This run uses the ASAP7 PDK with modified .lib files. The gates' delay, capacitance and power values were changed, so the results differ from those of the original ASAP7. The other PDK files (.lef, .gds, wire RC) are unchanged.

## src/rtl/fetch_prefetch_q_if.sv

```systemverilog
// fetch_prefetch_q_if: fetch/consume bus for the prefetch queue; master drives control and im data, slave is the queue
interface fetch_prefetch_q_if #(parameter int DEPTH = 4, parameter int AW = 16, parameter int DW = 32);
  logic                    redirect;
  logic [AW-1:0]           redirect_addr;
  logic [AW-1:0]           im_addr;
  logic [DW-1:0]           im_data;
  logic                    pop;
  logic [DW-1:0]           instr;
  logic [AW-1:0]           instr_pc;
  logic                    valid;
  logic                    full;
  logic [$clog2(DEPTH):0]  count;
  modport master (
    output redirect, redirect_addr, im_data, pop,
    input  im_addr, instr, instr_pc, valid, full, count
  );
  modport slave (
    input  redirect, redirect_addr, im_data, pop,
    output im_addr, instr, instr_pc, valid, full, count
  );
endinterface

```

## src/rtl/fetch_prefetch_q.sv

```systemverilog
// fetch_prefetch_q: instruction prefetch FIFO between imem and IR, redirectable fetch pointer.
// Define PREFETCH_HALT_STOP_EN to stop fetching after an HLT word (im_data[31:28]==4'hF) is queued.
module fetch_prefetch_q #(
  parameter int DEPTH = 4,
  parameter int AW    = 16,
  parameter int DW    = 32
) (
  input logic              clk,
  input logic              rst_f,
  fetch_prefetch_q_if.slave q
);
  localparam int PW = $clog2(DEPTH);
  logic [AW-1:0] fptr;
  logic [PW-1:0] head, tail;
  logic [PW:0]   cnt;
  logic [AW-1:0] pc_mem   [DEPTH];
  logic [DW-1:0] data_mem [DEPTH];
  logic          is_valid, is_full, pop_eff, push, stall;
  assign is_valid = cnt != '0;
  assign is_full  = cnt == (PW+1)'(DEPTH);
  assign pop_eff  = q.pop && is_valid;
  assign push     = !q.redirect && !stall && (!is_full || pop_eff);
`ifdef PREFETCH_HALT_STOP_EN
  logic halted;
  always_ff @(posedge clk or negedge rst_f)
    if (!rst_f) halted <= 1'b0;
    else if (q.redirect) halted <= 1'b0;
    else if (push && q.im_data[DW-1 -: 4] == 4'hF) halted <= 1'b1;
  assign stall = halted;
`else
  assign stall = 1'b0;
`endif
  always_ff @(posedge clk or negedge rst_f)
    if (!rst_f) begin
      fptr <= '0;
      head <= '0;
      tail <= '0;
      cnt  <= '0;
    end else if (q.redirect) begin
      fptr <= q.redirect_addr;
      head <= '0;
      tail <= '0;
      cnt  <= '0;
    end else begin
      if (push) begin
        tail <= tail + PW'(1);
        fptr <= fptr + AW'(1);
      end
      if (pop_eff) head <= head + PW'(1);
      cnt <= cnt + (PW+1)'(push) - (PW+1)'(pop_eff);
    end
  // storage needs no reset: entries are only visible while counted
  always_ff @(posedge clk)
    if (push) begin
      pc_mem[tail]   <= fptr;
      data_mem[tail] <= q.im_data;
    end
  assign q.im_addr  = fptr;
  assign q.valid    = is_valid;
  assign q.full     = is_full;
  assign q.count    = cnt;
  assign q.instr    = is_valid ? data_mem[head] : '0;
  assign q.instr_pc = is_valid ? pc_mem[head] : '0;
endmodule

```

## src/flat_wrapper.sv

```systemverilog
// flat-port wrapper written by rule: the top's interface ports become plain ports
module fetch_prefetch_q_flat 
#(
  parameter int DEPTH = 4,
  parameter int AW    = 16,
  parameter int DW    = 32
)
  (clk, rst_f, q_redirect, q_redirect_addr, q_im_data, q_pop, q_im_addr, q_instr, q_instr_pc, q_valid, q_full, q_count);
  fetch_prefetch_q_if #(.DEPTH(DEPTH), .AW(AW), .DW(DW)) q_i ();
  input logic clk;
  input logic rst_f;
  input wire logic [$bits(q_i.redirect)-1:0] q_redirect;
  input wire logic [$bits(q_i.redirect_addr)-1:0] q_redirect_addr;
  input wire logic [$bits(q_i.im_data)-1:0] q_im_data;
  input wire logic [$bits(q_i.pop)-1:0] q_pop;
  output wire logic [$bits(q_i.im_addr)-1:0] q_im_addr;
  output wire logic [$bits(q_i.instr)-1:0] q_instr;
  output wire logic [$bits(q_i.instr_pc)-1:0] q_instr_pc;
  output wire logic [$bits(q_i.valid)-1:0] q_valid;
  output wire logic [$bits(q_i.full)-1:0] q_full;
  output wire logic [$bits(q_i.count)-1:0] q_count;
  assign q_i.redirect = q_redirect;
  assign q_i.redirect_addr = q_redirect_addr;
  assign q_i.im_data = q_im_data;
  assign q_i.pop = q_pop;
  assign q_im_addr = q_i.im_addr;
  assign q_instr = q_i.instr;
  assign q_instr_pc = q_i.instr_pc;
  assign q_valid = q_i.valid;
  assign q_full = q_i.full;
  assign q_count = q_i.count;
  fetch_prefetch_q #(.DEPTH(DEPTH), .AW(AW), .DW(DW)) u_core (.clk(clk), .rst_f(rst_f), .q(q_i));
endmodule
```

## config.mk

```make
export PLATFORM = asap7
export DESIGN_NAME = fetch_prefetch_q_flat
export DESIGN_NICKNAME = d
export VERILOG_FILES = /design/src/rtl/fetch_prefetch_q_if.sv /design/src/rtl/fetch_prefetch_q.sv /design/src/flat_wrapper.sv
export SDC_FILE = /design/constraint.sdc
export NUM_CORES = 1
export LEC_CHECK = 0
export ABC_AREA = 1
export BUFFER_PORTS_ARGS = -buffer_cell BUFx2_ASAP7_75t_R
export CORE_ASPECT_RATIO = 1.75
export CORE_MARGIN = 1.5
export CORE_UTILIZATION = 55
export CORNER = TC
export CTS_BUF_LIST = BUFx8_ASAP7_75t_R
export CTS_CLUSTER_SIZE = 8
export DETAILED_ROUTE_END_ITERATION = 12
export PLACE_DENSITY = 0.77
export SETUP_SLACK_MARGIN = 40.0
export SLEW_MARGIN = 0
export SYNTH_ARGS = -nofsm -noshare
export SYNTH_HDL_FRONTEND = slang
export SYNTH_SLANG_ARGS = --single-unit
export TC_NLDM_LIB_FILES = /design/modified/asap7sc7p5t_AO_RVT_TT_nldm_211120.lib /design/modified/asap7sc7p5t_INVBUF_RVT_TT_nldm_220122.lib /design/modified/asap7sc7p5t_OA_RVT_TT_nldm_211120.lib /design/modified/asap7sc7p5t_SIMPLE_RVT_TT_nldm_211120.lib /design/modified/asap7sc7p5t_SEQ_RVT_TT_nldm_220123.lib
export TNS_END_PERCENT = 1
```

## constraint.sdc

```tcl
# times in ps, capacitances in fF
create_clock -name clk -period 470 [get_ports clk]
set_input_delay 47 -clock clk [delete_from_list [all_inputs] [get_ports clk]]
set_output_delay 47 -clock clk [all_outputs]
set_load 2 [all_outputs]
```

## asap7_excerpts/config.mk

```make
# From asap7/config.mk (excerpt)
# The design's config.mk overrides what is set with ?=.
export DONT_USE_CELLS          = *x1p*_ASAP7* *xp*_ASAP7*
export DONT_USE_CELLS          += SDF* ICG*
export MIN_ROUTING_LAYER       ?= M2
export MIN_CLK_ROUTING_LAYER   ?= M4
export MAX_ROUTING_LAYER       ?= M7
```

## asap7_excerpts/tech.lef

```lef
# From asap7/lef/asap7_tech_1x_201209.lef (excerpt)
LAYER M2
  TYPE ROUTING ;
  DIRECTION HORIZONTAL ;
  WIDTH 0.018 ;
  PITCH 0.045 0.036 ;
END M2
LAYER M3
  TYPE ROUTING ;
  DIRECTION VERTICAL ;
  PITCH 0.036 ;
  WIDTH 0.018 ;
END M3
LAYER M4
  TYPE ROUTING ;
  DIRECTION HORIZONTAL ;
  PITCH 0.048 ;
  WIDTH 0.024 ;
END M4
LAYER M5
  TYPE ROUTING ;
  DIRECTION VERTICAL ;
  PITCH 0.048 ;
  WIDTH 0.024 ;
END M5
LAYER M6
  TYPE ROUTING ;
  DIRECTION HORIZONTAL ;
  PITCH 0.064 ;
  WIDTH 0.032 ;
END M6
LAYER M7
  TYPE ROUTING ;
  DIRECTION VERTICAL ;
  PITCH 0.064 ;
  WIDTH 0.032 ;
  TYPE ROUTING ;
  DIRECTION VERTICAL ;
END M7
# From asap7/lef/asap7sc7p5t_28_R_1x_220121a.lef (excerpt)
SITE asap7sc7p5t
  CLASS CORE ;
  SIZE 0.054 BY 0.270 ;
END asap7sc7p5t
```

## asap7_excerpts/setRC.tcl

```tcl
# From asap7/setRC.tcl (excerpt)
# Resistance in kohm and capacitance in fF, per um of wire. Final timing uses extracted values instead.
set_layer_rc -layer M2 -resistance 4.62311E-02 -capacitance 1.84542E-01
set_layer_rc -layer M3 -resistance 3.63251E-02 -capacitance 1.53955E-01
set_layer_rc -layer M4 -resistance 2.03083E-02 -capacitance 1.89434E-01
set_layer_rc -layer M5 -resistance 1.93005E-02 -capacitance 1.71593E-01
set_layer_rc -layer M6 -resistance 1.18619E-02 -capacitance 1.76146E-01
set_layer_rc -layer M7 -resistance 1.25311E-02 -capacitance 1.47030E-01
set_wire_rc -signal -resistance 3.23151E-02 -capacitance 1.73323E-01
set_wire_rc -clock -resistance 5.13971E-02 -capacitance 1.44549E-01
```

## asap7_excerpts/modified/cells.lib

```liberty
/* modified .lib (not the original values) */
/* An excerpt, not the whole library; the values are the modified ones that the flow read. Cells:
   for some kinds of gate, the type with the most total area after synthesis. Some cells of the
   worst setup path after synthesis are included. Delay tables are given for some arcs of that path,
   cut to the rows and columns near its slews and loads. Further tables are examples, with their
   first few index points only. Units and nominal conditions, the same in each file, are given once.
   Everything else is left out. */
/* /design/modified/asap7sc7p5t_AO_RVT_TT_nldm_211120.lib (modified) */
library (asap7sc7p5t_AO_RVT_TT_nldm_211120) {
  delay_model : table_lookup;
  capacitive_load_unit (1,ff);
  leakage_power_unit : "1pW";
  time_unit : "1ps";
  voltage_unit : "1V";
  nom_voltage : 0.7;
  lu_table_template (delay_template_7x7_x1) {
    variable_1 : input_net_transition;
    variable_2 : total_output_net_capacitance;
  }
  power_lut_template (power_template_7x7_x1) {
    variable_1 : input_transition_time;
    variable_2 : total_output_net_capacitance;
  }
  cell (AO21x1_ASAP7_75t_R) {
    area : 0.08748;
    leakage_power () {
      value : 158.946;
    }
    pin (Y) {
      direction : output;
      function : "(A1 * A2) + (B)";
      internal_power () {
        related_pin : "B";
        when : "(!A1 * !A2)";
        rise_power (power_template_7x7_x1) {
          index_1 ("5, 10");
          index_2 ("0.72, 1.44");
          values ( \
            "0.0818683, 0.0851521", \
            "0.0784987, 0.081597" \
          );
        }
      }
    }
    pin (A1) {
      direction : input;
      capacitance : 0.589387;
    }
    pin (A2) {
      direction : input;
      capacitance : 0.604221;
    }
    pin (B) {
      direction : input;
      capacitance : 0.604981;
    }
  }
  cell (AO21x2_ASAP7_75t_R) {
    area : 0.10206;
    pin (Y) {
      direction : output;
      function : "(A1 * A2) + (B)";
      timing () {
        related_pin : "A1";
        timing_sense : positive_unate;
        timing_type : combinational;
        cell_rise (delay_template_7x7_x1) {
          index_1 ("10, 20");
          index_2 ("2.88, 5.76, 11.52");
          values ( \
            "22.3243, 27.9801, 38.444", \
            "24.2908, 29.9404, 40.3877" \
          );
        }
      }
    }
    pin (A1) {
      direction : input;
      capacitance : 0.589719;
    }
    pin (A2) {
      direction : input;
      capacitance : 0.606108;
    }
    pin (B) {
      direction : input;
      capacitance : 0.606793;
    }
  }
}
/* /design/modified/asap7sc7p5t_INVBUF_RVT_TT_nldm_220122.lib (modified) */
library (asap7sc7p5t_INVBUF_RVT_TT_nldm_211120) {
  lu_table_template (delay_template_7x7_x1) {
    variable_1 : input_net_transition;
    variable_2 : total_output_net_capacitance;
  }
  cell (BUFx2_ASAP7_75t_R) {
    area : 0.0729;
    leakage_power () {
      value : 219.646;
    }
    pin (Y) {
      direction : output;
      function : "A";
    }
    pin (A) {
      direction : input;
      capacitance : 0.603735;
    }
  }
  cell (BUFx6f_ASAP7_75t_R) {
    area : 0.1458;
    pin (Y) {
      direction : output;
      function : "A";
      timing () {
        related_pin : "A";
        timing_sense : positive_unate;
        timing_type : combinational;
        cell_rise (delay_template_7x7_x1) {
          index_1 ("10, 20");
          index_2 ("2.88, 5.76, 11.52");
          values ( \
            "23.8089, 27.3128, 33.4877", \
            "28.602, 32.0917, 38.241" \
          );
        }
      }
    }
    pin (A) {
      direction : input;
      capacitance : 1.35924;
    }
  }
  cell (INVx1_ASAP7_75t_R) {
    area : 0.04374;
    leakage_power () {
      value : 50.1356;
    }
    pin (Y) {
      direction : output;
      function : "!A";
    }
    pin (A) {
      direction : input;
      capacitance : 0.700519;
    }
  }
  cell (INVx3_ASAP7_75t_R) {
    area : 0.0729;
    pin (Y) {
      direction : output;
      function : "!A";
      timing () {
        related_pin : "A";
        timing_sense : negative_unate;
        timing_type : combinational;
        cell_rise (delay_template_7x7_x1) {
          index_1 ("20, 40, 80");
          index_2 ("1.44, 2.88");
          values ( \
            "14.5222, 18.7937", \
            "19.3269, 25.4529", \
            "25.9476, 34.4142" \
          );
        }
      }
    }
    pin (A) {
      direction : input;
      capacitance : 1.99655;
    }
  }
}
/* /design/modified/asap7sc7p5t_OA_RVT_TT_nldm_211120.lib (modified) */
library (asap7sc7p5t_OA_RVT_TT_nldm_211120) {
  lu_table_template (delay_template_7x7_x1) {
    variable_1 : input_net_transition;
    variable_2 : total_output_net_capacitance;
  }
  cell (OA21x2_ASAP7_75t_R) {
    area : 0.10206;
    leakage_power () {
      value : 293.406;
    }
    pin (Y) {
      direction : output;
      function : "(A1 * B) + (A2 * B)";
      timing () {
        related_pin : "A1";
        timing_sense : positive_unate;
        timing_type : combinational;
        cell_rise (delay_template_7x7_x1) {
          index_1 ("5, 10, 20");
          index_2 ("1.44, 2.88, 5.76");
          values ( \
            "28.1868, 33.115, 41.6688", \
            "30.2191, 35.144, 43.6872", \
            "34.6428, 39.4929, 48.0511" \
          );
        }
      }
    }
    pin (A1) {
      direction : input;
      capacitance : 0.482575;
    }
    pin (A2) {
      direction : input;
      capacitance : 0.508855;
    }
    pin (B) {
      direction : input;
      capacitance : 0.498209;
    }
  }
}
/* /design/modified/asap7sc7p5t_SIMPLE_RVT_TT_nldm_211120.lib (modified) */
library (asap7sc7p5t_SIMPLE_RVT_TT_nldm_211120) {
  lu_table_template (delay_template_7x7_x1) {
    variable_1 : input_net_transition;
    variable_2 : total_output_net_capacitance;
  }
  power_lut_template (power_template_7x7_x1) {
    variable_1 : input_transition_time;
    variable_2 : total_output_net_capacitance;
  }
  cell (AND2x2_ASAP7_75t_R) {
    area : 0.08748;
    leakage_power () {
      value : 178.245;
    }
    pin (Y) {
      direction : output;
      function : "(A * B)";
    }
    pin (A) {
      direction : input;
      capacitance : 0.45916;
    }
    pin (B) {
      direction : input;
      capacitance : 0.500006;
    }
  }
  cell (AND3x1_ASAP7_75t_R) {
    area : 0.08748;
    pin (Y) {
      direction : output;
      function : "(A * B * C)";
      timing () {
        related_pin : "A";
        timing_sense : positive_unate;
        timing_type : combinational;
        cell_rise (delay_template_7x7_x1) {
          index_1 ("20, 40, 80");
          index_2 ("0.72, 1.44, 2.88");
          values ( \
            "23.7192, 27.1041, 32.9802", \
            "28.1536, 31.6401, 37.5906", \
            "34.1496, 37.6431, 43.6424" \
          );
        }
      }
    }
    pin (A) {
      direction : input;
      capacitance : 0.560267;
    }
    pin (B) {
      direction : input;
      capacitance : 0.525364;
    }
    pin (C) {
      direction : input;
      capacitance : 0.524675;
    }
  }
  cell (FAx1_ASAP7_75t_R) {
    area : 0.20412;
    leakage_power () {
      value : 275.846;
    }
    pin (CON) {
      direction : output;
      function : "(!A * !B) + (!A * !CI) + (!B * !CI)";
      timing () {
        related_pin : "A";
        timing_sense : negative_unate;
        timing_type : combinational;
        cell_rise (delay_template_7x7_x1) {
          index_1 ("5, 10");
          index_2 ("0.72, 1.44, 2.88");
          values ( \
            "18.2635, 23.6211, 34.2776", \
            "19.7848, 25.1935, 35.8369" \
          );
        }
      }
    }
    pin (SN) {
      direction : output;
      function : "(A * B * !CI) + (A * !B * CI) + (!A * B * CI) + (!A * !B * !CI)";
    }
    pin (A) {
      direction : input;
      capacitance : 1.6808;
    }
    pin (B) {
      direction : input;
      capacitance : 1.83697;
    }
    pin (CI) {
      direction : input;
      capacitance : 1.3749;
    }
  }
  cell (NOR2x1_ASAP7_75t_R) {
    area : 0.08748;
    leakage_power () {
      value : 72.2153;
    }
    pin (Y) {
      direction : output;
      function : "(!A * !B)";
      timing () {
        related_pin : "B";
        timing_sense : negative_unate;
        timing_type : combinational;
        cell_rise (delay_template_7x7_x1) {
          index_1 ("10, 20, 40");
          index_2 ("0.72, 1.44, 2.88");
          values ( \
            "10.4905, 13.7478, 19.8422", \
            "13.2601, 17.0912, 23.3528", \
            "16.9296, 22.047, 30.0894" \
          );
        }
      }
      internal_power () {
        related_pin : "B";
        rise_power (power_template_7x7_x1) {
          index_1 ("5, 10");
          index_2 ("0.72, 1.44");
          values ( \
            "0.175622, 0.179064", \
            "0.170054, 0.175351" \
          );
        }
      }
    }
    pin (A) {
      direction : input;
      capacitance : 1.00136;
    }
    pin (B) {
      direction : input;
      capacitance : 1.01718;
    }
  }
  cell (OR3x1_ASAP7_75t_R) {
    area : 0.08748;
    leakage_power () {
      value : 168.925;
    }
    pin (Y) {
      direction : output;
      function : "(A) + (B) + (C)";
      timing () {
        related_pin : "A";
        timing_sense : positive_unate;
        timing_type : combinational;
        cell_rise (delay_template_7x7_x1) {
          index_1 ("5, 10");
          index_2 ("0.72, 1.44");
          values ( \
            "14.5021, 17.8378", \
            "16.3286, 19.658" \
          );
        }
      }
    }
    pin (A) {
      direction : input;
      capacitance : 0.597424;
    }
    pin (B) {
      direction : input;
      capacitance : 0.558593;
    }
    pin (C) {
      direction : input;
      capacitance : 0.558881;
    }
  }
  cell (TIEHIx1_ASAP7_75t_R) {
    area : 0.04374;
    leakage_power () {
      value : 1.54323;
    }
    pin (H) {
      direction : output;
      function : "1";
    }
  }
  cell (XOR2x2_ASAP7_75t_R) {
    area : 0.16038;
    leakage_power () {
      value : 212.973;
    }
    pin (Y) {
      direction : output;
      function : "(A * !B) + (!A * B)";
      timing () {
        related_pin : "A";
        timing_sense : positive_unate;
        timing_type : combinational;
        when : "!B";
        cell_rise (delay_template_7x7_x1) {
          index_1 ("5, 10");
          index_2 ("1.44, 2.88");
          values ( \
            "21.7255, 25.41", \
            "22.8632, 26.5452" \
          );
        }
      }
    }
    pin (A) {
      direction : input;
      capacitance : 0.810337;
    }
    pin (B) {
      direction : input;
      capacitance : 0.855387;
    }
  }
}
/* /design/modified/asap7sc7p5t_SEQ_RVT_TT_nldm_220123.lib (modified) */
library (asap7sc7p5t_SEQ_RVT_TT_nldm_220123) {
  lu_table_template (delay_template_7x7) {
    variable_1 : input_net_transition;
    variable_2 : total_output_net_capacitance;
  }
  power_lut_template (passive_power_template_7x1) {
    variable_1 : input_transition_time;
  }
  cell (DFFASRHQNx1_ASAP7_75t_R) {
    area : 0.37908;
    pin (QN) {
      direction : output;
      function : "IQN";
      timing () {
        related_pin : "CLK";
        timing_sense : non_unate;
        timing_type : rising_edge;
        cell_fall (delay_template_7x7) {
          index_1 ("5, 10, 20");
          index_2 ("2.88, 5.76");
          values ( \
            "68.5604, 82.2582", \
            "70.3243, 84.022", \
            "73.7523, 87.4525" \
          );
        }
      }
    }
    pin (CLK) {
      direction : input;
      capacitance : 0.430496;
    }
    pin (D) {
      direction : input;
      capacitance : 0.522361;
    }
    pin (RESETN) {
      direction : input;
      capacitance : 0.688005;
    }
    pin (SETN) {
      direction : input;
      capacitance : 1.00389;
    }
    ff (IQN,IQNN) {
      clear : "!SETN";
      clocked_on : "CLK";
      next_state : "!D";
      preset : "!RESETN";
    }
  }
  cell (DFFHQNx1_ASAP7_75t_R) {
    area : 0.2916;
    leakage_power () {
      value : 222.845;
    }
    pin (QN) {
      direction : output;
      function : "IQN";
    }
    pin (CLK) {
      direction : input;
      capacitance : 0.441504;
      internal_power () {
        when : "(!D * !QN)";
        fall_power (passive_power_template_7x1) {
          index_1 ("5, 10");
          values ( \
            "0.797633, 0.792863" \
          );
        }
      }
    }
    pin (D) {
      direction : input;
      capacitance : 0.519704;
    }
    ff (IQN,IQNN) {
      clocked_on : "CLK";
      next_state : "!D";
    }
  }
}
```

(results with the modified .lib)
== After elaboration in Yosys (flattened, before gate mapping) ==
Memory sizes are Yosys's and may differ from the RTL's.
Cells that the tools add are included.
Widths: inputs -> output; s select.

* Logic and storage cells: 31
* Memories: 2
* Output and inout bits: 69
* Input bits: 52
* Memory bits (writable): 192
* Bits in registers: 23

{| class="wikitable"
|+ Memory list
! name !! depth !! bits a word !! rd ports !! clocked after Yosys merged registers in !! write ports !! line !! text
|-
| u_core.data_mem || 4 || 32 || 1 || 0 || 1 || fetch_prefetch_q.sv:17 || <nowiki>logic [DW-1:0] data_mem [DEPTH];</nowiki>
|-
| u_core.pc_mem || 4 || 16 || 1 || 0 || 1 || fetch_prefetch_q.sv:16 || <nowiki>logic [AW-1:0] pc_mem [DEPTH];</nowiki>
|}

* Reduce and logical (&&, ||, !) cells: 8
* Equality and inequality tests: 1
* Multiplexer cells: 11
* $add $sub $neg: 5

{| class="wikitable"
|+ Operator list
! cell !! count
|-
| $mux 16 || 3
|-
| $mux 32 || 1
|-
| $add 16x1->16 const B || 1
|-
| $mux 2 || 4
|-
| $add 2x1->2 const B || 2
|-
| $reduce_bool 2->1 || 2
|-
| $add 3x1->3 || 1
|-
| $eq 3x3->1 const B || 1
|-
| $mux 3 || 1
|-
| $reduce_bool 3->1 || 1
|-
| $sub 3x1->3 || 1
|-
| $logic_and 1x1->1 || 2
|-
| $logic_not 1->1 || 2
|-
| $mux 1 || 2
|-
| $logic_or 1x1->1 || 1
|}

== Longest topological paths before layout ==
* Depth after elaboration: 7
* Gate-level depth with buffers: 10
* Mapped depth without buffers: 8

== Worst setup path before layout ==
No wires, ideal clock.

* Path type: reg-to-reg
* From: register u_core.cnt[2], in the netlist u_core.q.count[2]
* To: memory u_core.pc_mem[1][4]
* Stages on the path, launching flop included: 11
* Setup slack: 122.1 ps
* Buffers on the path: 3
* Clock period less this slack: 347.9 ps
* Setup time: 20.1 ps
* Data arrival time: 327.7 ps
* Required time: 449.9 ps
* Cell sequence: DFFASRHQNx1 INVx3 AND3x1 BUFx6f AO21x2 INVx4 AND3x4 BUFx12f BUFx3 NOR2x1 AO21x1

* Longest elaborated chain between the ends: 6
* Elaborated cells on any way between the ends: 8
* Those cells by class: eq/ne (1); mux (2); reduce/logical (5)

{| class="wikitable"
|+ Ends and longest elaborated chain
! item !! line !! text
|-
| from (decl) || fetch_prefetch_q.sv:15 || <nowiki>logic [PW:0] cnt;</nowiki>
|-
| from (signal assigned) || fetch_prefetch_q.sv:50 || <nowiki>cnt <= cnt + (PW+1)'(push) - (PW+1)'(pop_eff);</nowiki>
|-
| $eq 3x3->1 || fetch_prefetch_q.sv:20 || <nowiki>assign is_full = cnt == (PW+1)'(DEPTH);</nowiki>
|-
| net q_full || flat_wrapper.sv:20 || <nowiki>output wire logic [$bits(q_i.full)-1:0] q_full;</nowiki>
|-
| $logic_not 1->1 || fetch_prefetch_q.sv:22 || <nowiki>assign push = !q.redirect && !stall && (!is_full || pop_eff);</nowiki>
|-
| $logic_or 1x1->1 || fetch_prefetch_q.sv:22 ||
|-
| $logic_and 1x1->1 || fetch_prefetch_q.sv:22 ||
|-
| $mux 1 || fetch_prefetch_q.sv:54 || <nowiki>if (push) begin</nowiki>
|-
| $mux 1 (not written as such) || fetch_prefetch_q.sv:55 || <nowiki>pc_mem[tail] <= fptr;</nowiki>
|-
| to (decl) || fetch_prefetch_q.sv:16 ||
|}

The timed path passes the listed nets, and every way through them passes these cells.

== Worst setup path in the final report ==
* From: register u_core.head[0]
* To: output port q_instr[1]

* Longest elaborated chain between the ends: 2

{| class="wikitable"
|+ Ends and longest elaborated chain
! item !! line !! text
|-
| from (decl) || fetch_prefetch_q.sv:14 || <nowiki>logic [PW-1:0] head, tail;</nowiki>
|-
| from (signal assigned) || fetch_prefetch_q.sv:49 || <nowiki>if (pop_eff) head <= head + PW'(1);</nowiki>
|-
| $mem_v2 4x32 || n/a ||
|-
| $mux 32 || fetch_prefetch_q.sv:62 || <nowiki>assign q.instr = is_valid ? data_mem[head] : '0;</nowiki>
|-
| to (decl) || flat_wrapper.sv:17 || <nowiki>output wire logic [$bits(q_i.instr)-1:0] q_instr;</nowiki>
|}

No other way between the ends.

== Use of the excerpt's cells after synthesis ==
{| class="wikitable"
|+ Instances and area
! cell !! count !! area of all instances (um^2)
|-
| DFFHQNx1 || 192 || 55.987
|-
| AO21x1 || 361 || 31.580
|-
| NOR2x1 || 203 || 17.758
|-
| DFFASRHQNx1 || 23 || 8.719
|-
| BUFx2 || 58 || 4.228
|-
| AO21x2 || 41 || 4.184
|-
| AND2x2 || 15 || 1.312
|-
| INVx1 || 30 || 1.312
|-
| XOR2x2 || 7 || 1.123
|-
| AND3x1 || 10 || 0.875
|-
| OA21x2 || 3 || 0.306
|-
| FAx1 || 1 || 0.204
|-
| BUFx6f || 1 || 0.146
|-
| OR3x1 || 1 || 0.087
|-
| INVx3 || 1 || 0.073
|-
| TIEHIx1 || 1 || 0.044
|-
| types not in the excerpt (14) || 110 || 14.099
|-
| total || 1,058 || 142.038
|}

== Slew, load and delay along the worst setup path after synthesis ==
No wires, ideal clock.

* Path type: reg-to-reg
* Clock arrival at the launching flip-flop: 0.0 ps

{| class="wikitable"
|+ Arc by arc
! cell !! timing arc !! edge in and out !! slew at the input (ps) !! load capacitance (fF) !! arc delay (ps)
|-
| DFFASRHQNx1 || CLK->QN || rise->fall || 0.0 || 3.41 || 69.3
|-
| INVx3 || A->Y || fall->rise || 42.4 || 2.56 || 24.6
|-
| AND3x1 || A->Y || rise->rise || 27.7 || 1.36 || 28.5
|-
| BUFx6f || A->Y || rise->rise || 17.0 || 3.65 || 28.1
|-
| AO21x2 || A1->Y || rise->rise || 14.3 || 6.06 || 29.4
|-
| INVx4 || A->Y || rise->fall || 28.6 || 4.33 || 19.3
|-
| AND3x4 || A->Y || fall->fall || 20.9 || 2.65 || 26.2
|-
| BUFx12f || A->Y || fall->fall || 10.8 || 6.10 || 26.9
|-
| BUFx3 || A->Y || fall->fall || 12.7 || 10.15 || 44.0
|-
| NOR2x1 || B->Y || fall->rise || 39.2 || 0.60 || 15.9
|-
| AO21x1 || B->Y || rise->rise || 19.2 || 0.52 || 15.5
|}

* Data arrival time: 327.7 ps
* Required time: 449.9 ps
* Setup slack: 122.1 ps

(results with the modified .lib)
==> impl_metrics.toml <==
[status]
outcome = "finished, final reports clean"

[layout]
antenna_cells = 0
fin_cells = 1482
multi_input_area_um2 = 68.1
fin_util = 0.668
nFillCells = 1297
area_growth_pct = 19.8
drive_gt1_frac = 0.305
ff_latch_area_um2 = 64.7
fin_nets = 1375

[timing]
worstMarginPinSlew_ps = 228
drv_slew = 0
rsz0062_at_grt = "true"
min_period_ps = 446
hold_viol = 0
fin_setup_tns_ps = 0
min_period_over_period = 0.949
clock_skew_ps = 9.15
slew_headroom = 0.286
max_clock_freq_ghz = 2.24
setup_viol = 0

[floorplan]
chipWidth_um = 15.1
die_h_um = 24.3
fp.coreArea_um2 = 255
ios = 121
die_area_um2 = 367
initial_core_util = 0.558
fp-row-count = 78

[setup_path]
cp_cell_sequence = "BUFx6f, BUFx16f, AO21x1, AO21x1, AOI21x1, BUFx2"
worst_setup_path_start_kind = "flop"
endpoint_kind = "output pin"
timing.rr.end = "u_core.data_mem[1][31]$_DFFE_PP_"
cpPeakStageDelay_ps = 64
critPathArrivalTime_ps = 399
r2r_cells = 9
slowest_stage = "DFFASRHQNx1"
r2r_slack_ps = 51
crit_start = "u_core.head[0]$_DFFE_PN0P_"
required_ps = 423
critPathMaxFanout = 34
r2r-start = "u_core.q.count[2]$_DFF_PN0_"
critPathMostFrequentCell = "AO21x1"
critical_path_class = "reg -> out"
crit_end = "q_instr[1]"

[power]
p_per_area_nw_per_um2 = 18000
p_int_w = 0.00212
pwr-share-clk = 0.124
p_seq_frac = 0.517
p_leak_nw = 171
share_comb_of_total_power = 0.359
p_sw_frac = 0.305
switchingPower_w = 0.000933
vdd_drop_max_uv = 4550

[placed_design]
port_buffers = 120
dp.cells = 1291
dpl.hpwl_um = 1860
gp_congestion = 0.539

[clocking]
cts_root_buf = "BUFx8"
clkLatencyLatePin_ps = 132
clkTransAtPathRegs_ps = 20
clock-sinks = 215
htree_levels = 1
cts_buffer_depth = 3
numCtsBuffers = 30
cts_tree = "done"

[synthesis]
synth_seq_area_share = 0.456
yosysUniqueCellTypes = 30
ys_async_sr_fraction = 0.107
synth_area_per_cell_um2 = 0.134
syn-instance-count = 1058
synthFlopType = "DFFHQNx1"
ys_seq_elements = 215
ys_warn_count = 1
netlist_area_um2 = 142

[detailed_routing]
totalWireLength_um = 3190
vias_per_cell = 6.94
ant_nets = 0
post_drt_wl_per_cell_um = 2.15
drtIter0Drc = 198
dr_total_vias = 10300
drt_pass1_iterations = 4
route.detailed.drc = 0

[global_route]
grt_pass1_wl_um = 4980
grt_pass1_vias = 9982
grt_usage = 0.103
grt_overflow = 0
grt_max_degree = 97

[worst_hold_path]
hold_class = "in -> reg"

[flow_run]
cap_violations = 0
==> layout by cell type (no fill, tap or decap), types with 2 or more instances in the layout <==
master	count
AO21x1	361
BUFx2	262
NOR2x1	203
DFFHQNx1	192
AOI21x1	57
AO21x2	41
INVx1	33
BUFx8	31
DFFASRHQNx1	23
TIEHIx1	23
AND2x2	15
BUFx6f	12
AO22x1	11
AND3x1	9
XOR2x2	7
BUFx12f	5
BUFx3	5
AND4x1	4
OA21x2	3
AO31x2	3
AO221x1	3
BUFx4f	3
BUFx16f	3
INVx6	2
AND2x4	2
BUFx10	2
==> worst min path at each step <==
stage                                                 from                                to  depth (start not counted)
final                                        q_im_data[25]  u_core.data_mem[2][25]$_DFFE_PP_                          4
after global routing                          q_im_data[7]   u_core.data_mem[0][7]$_DFFE_PP_                          4
after CTS                                     q_im_data[4]   u_core.data_mem[3][4]$_DFFE_PP_                          4
after detailed placement  u_core.data_mem[2][18]$_DFFE_PP_  u_core.data_mem[2][18]$_DFFE_PP_                          2
after global placement     u_core.data_mem[2][3]$_DFFE_PP_   u_core.data_mem[2][3]$_DFFE_PP_                          2
after floorplan                                      rst_f        u_core.head[0]$_DFFE_PN0P_                          0
==> layer usage <==
layer	wire, um	part of all wire	track usage	up-vias
M1	-	-	-	4084
M2	1100	0.34	0.209	5536
M3	1690	0.53	0.237	579
M4	284	0.089	0.0222	89
M5	111	0.035	0.0297	0
M6	0	0	0	0
M7	0	0	0	-
==> cell usage after synthesis (10+ instances only) <==
master,instances,area share
AO21x1,361,0.22
NOR2x1,203,0.13
DFFHQNx1,192,0.39
BUFx2,58,0.030
AOI21x1,57,0.047
AO21x2,41,0.029
INVx1,30,0.0092
DFFASRHQNx1,23,0.061
BUFx3,16,0.0099
AND2x2,15,0.0092
AO22x1,11,0.010
AND3x1,10,0.0062
==> cell type report <==
class,count,share of cell area
clock buffers,31,0.0319
clock inverters,5,0.00129
inverters,32,0.00951
multi-input cells,726,0.400
flip-flops and latches,215,0.380
well taps,156,0.0267
tie cells,23,0.00591
repair buffers,292,0.143
repair inverters,2,0.000943
==> worst max-delay path, delay by kind of cell, from the launching register on <==
kind | cells | cell delay (ps)
flops | 1 | 64
compound gates | 3 | 63
buf+inv | 3 | 125
==> power by group through the flow <==
stage / Combinational, W / Sequential (W) / Clock (W)
3_3_place_gp: 0.00101 / 0.00161 / 0
6_report: 0.00110 / 0.00158 / 0.000379
2_1_floorplan: 0.000842 / 0.00159 / 0
3_5_place_dp: 0.00102 / 0.00161 / 0
4_1_cts: 0.00109 / 0.00158 / 0.000382
5_1_grt: 0.00116 / 0.00159 / 0.000399
==> repair_timing <==
item                       4_1_cts  5_1_grt
hold buffers                   130       12
gates cloned                     7        1
setup buffers                    5        0
resized for setup               38        5
setup endpoints to repair       49       50
hold endpoints to repair       170       20
==> stage by stage <==
step           setup WS, ps  total power, W  instance area [um2]  hold slack [ps]
5_1_grt                10.5         0.00315                  170           0.0165
2_1_floorplan           122         0.00243                  143             25.4
3_3_place_gp           95.4         0.00262                  151             70.8
3_5_place_dp           90.8         0.00263                  151             70.7
4_1_cts                23.1         0.00305                  169          0.00901
6_report               24.0         0.00305                  170             3.03
==> cell families (layout without fill, tap and decap cells) <==
| family | count (synthesis) | count (layout) | share of synthesized area |
|---|---|---|---|
| AOI/OAI and AO/OA | 480 | 480 | 0.321 |
| xor gates and xnor gates | 8 | 8 | 0.00903 |
| adders and majority gates | 1 | 1 | 0.00144 |
| buffers and inverters | 116 | 362 | 0.0646 |
| DFF | 215 | 215 | 0.456 |
| other | 1 | 23 | 0.000308 |
| and+or+nand+nor | 237 | 237 | 0.149 |
==> registers in the layout, indices dropped and copies added (netlist names) <==
signal / flops
u_core.data_mem: 128
u_core.pc_mem: 64
u_core.q.im_addr: 16
u_core.q.count: 3
u_core.head: 2
u_core.tail: 2
Power figures use the tool's default switching activity.
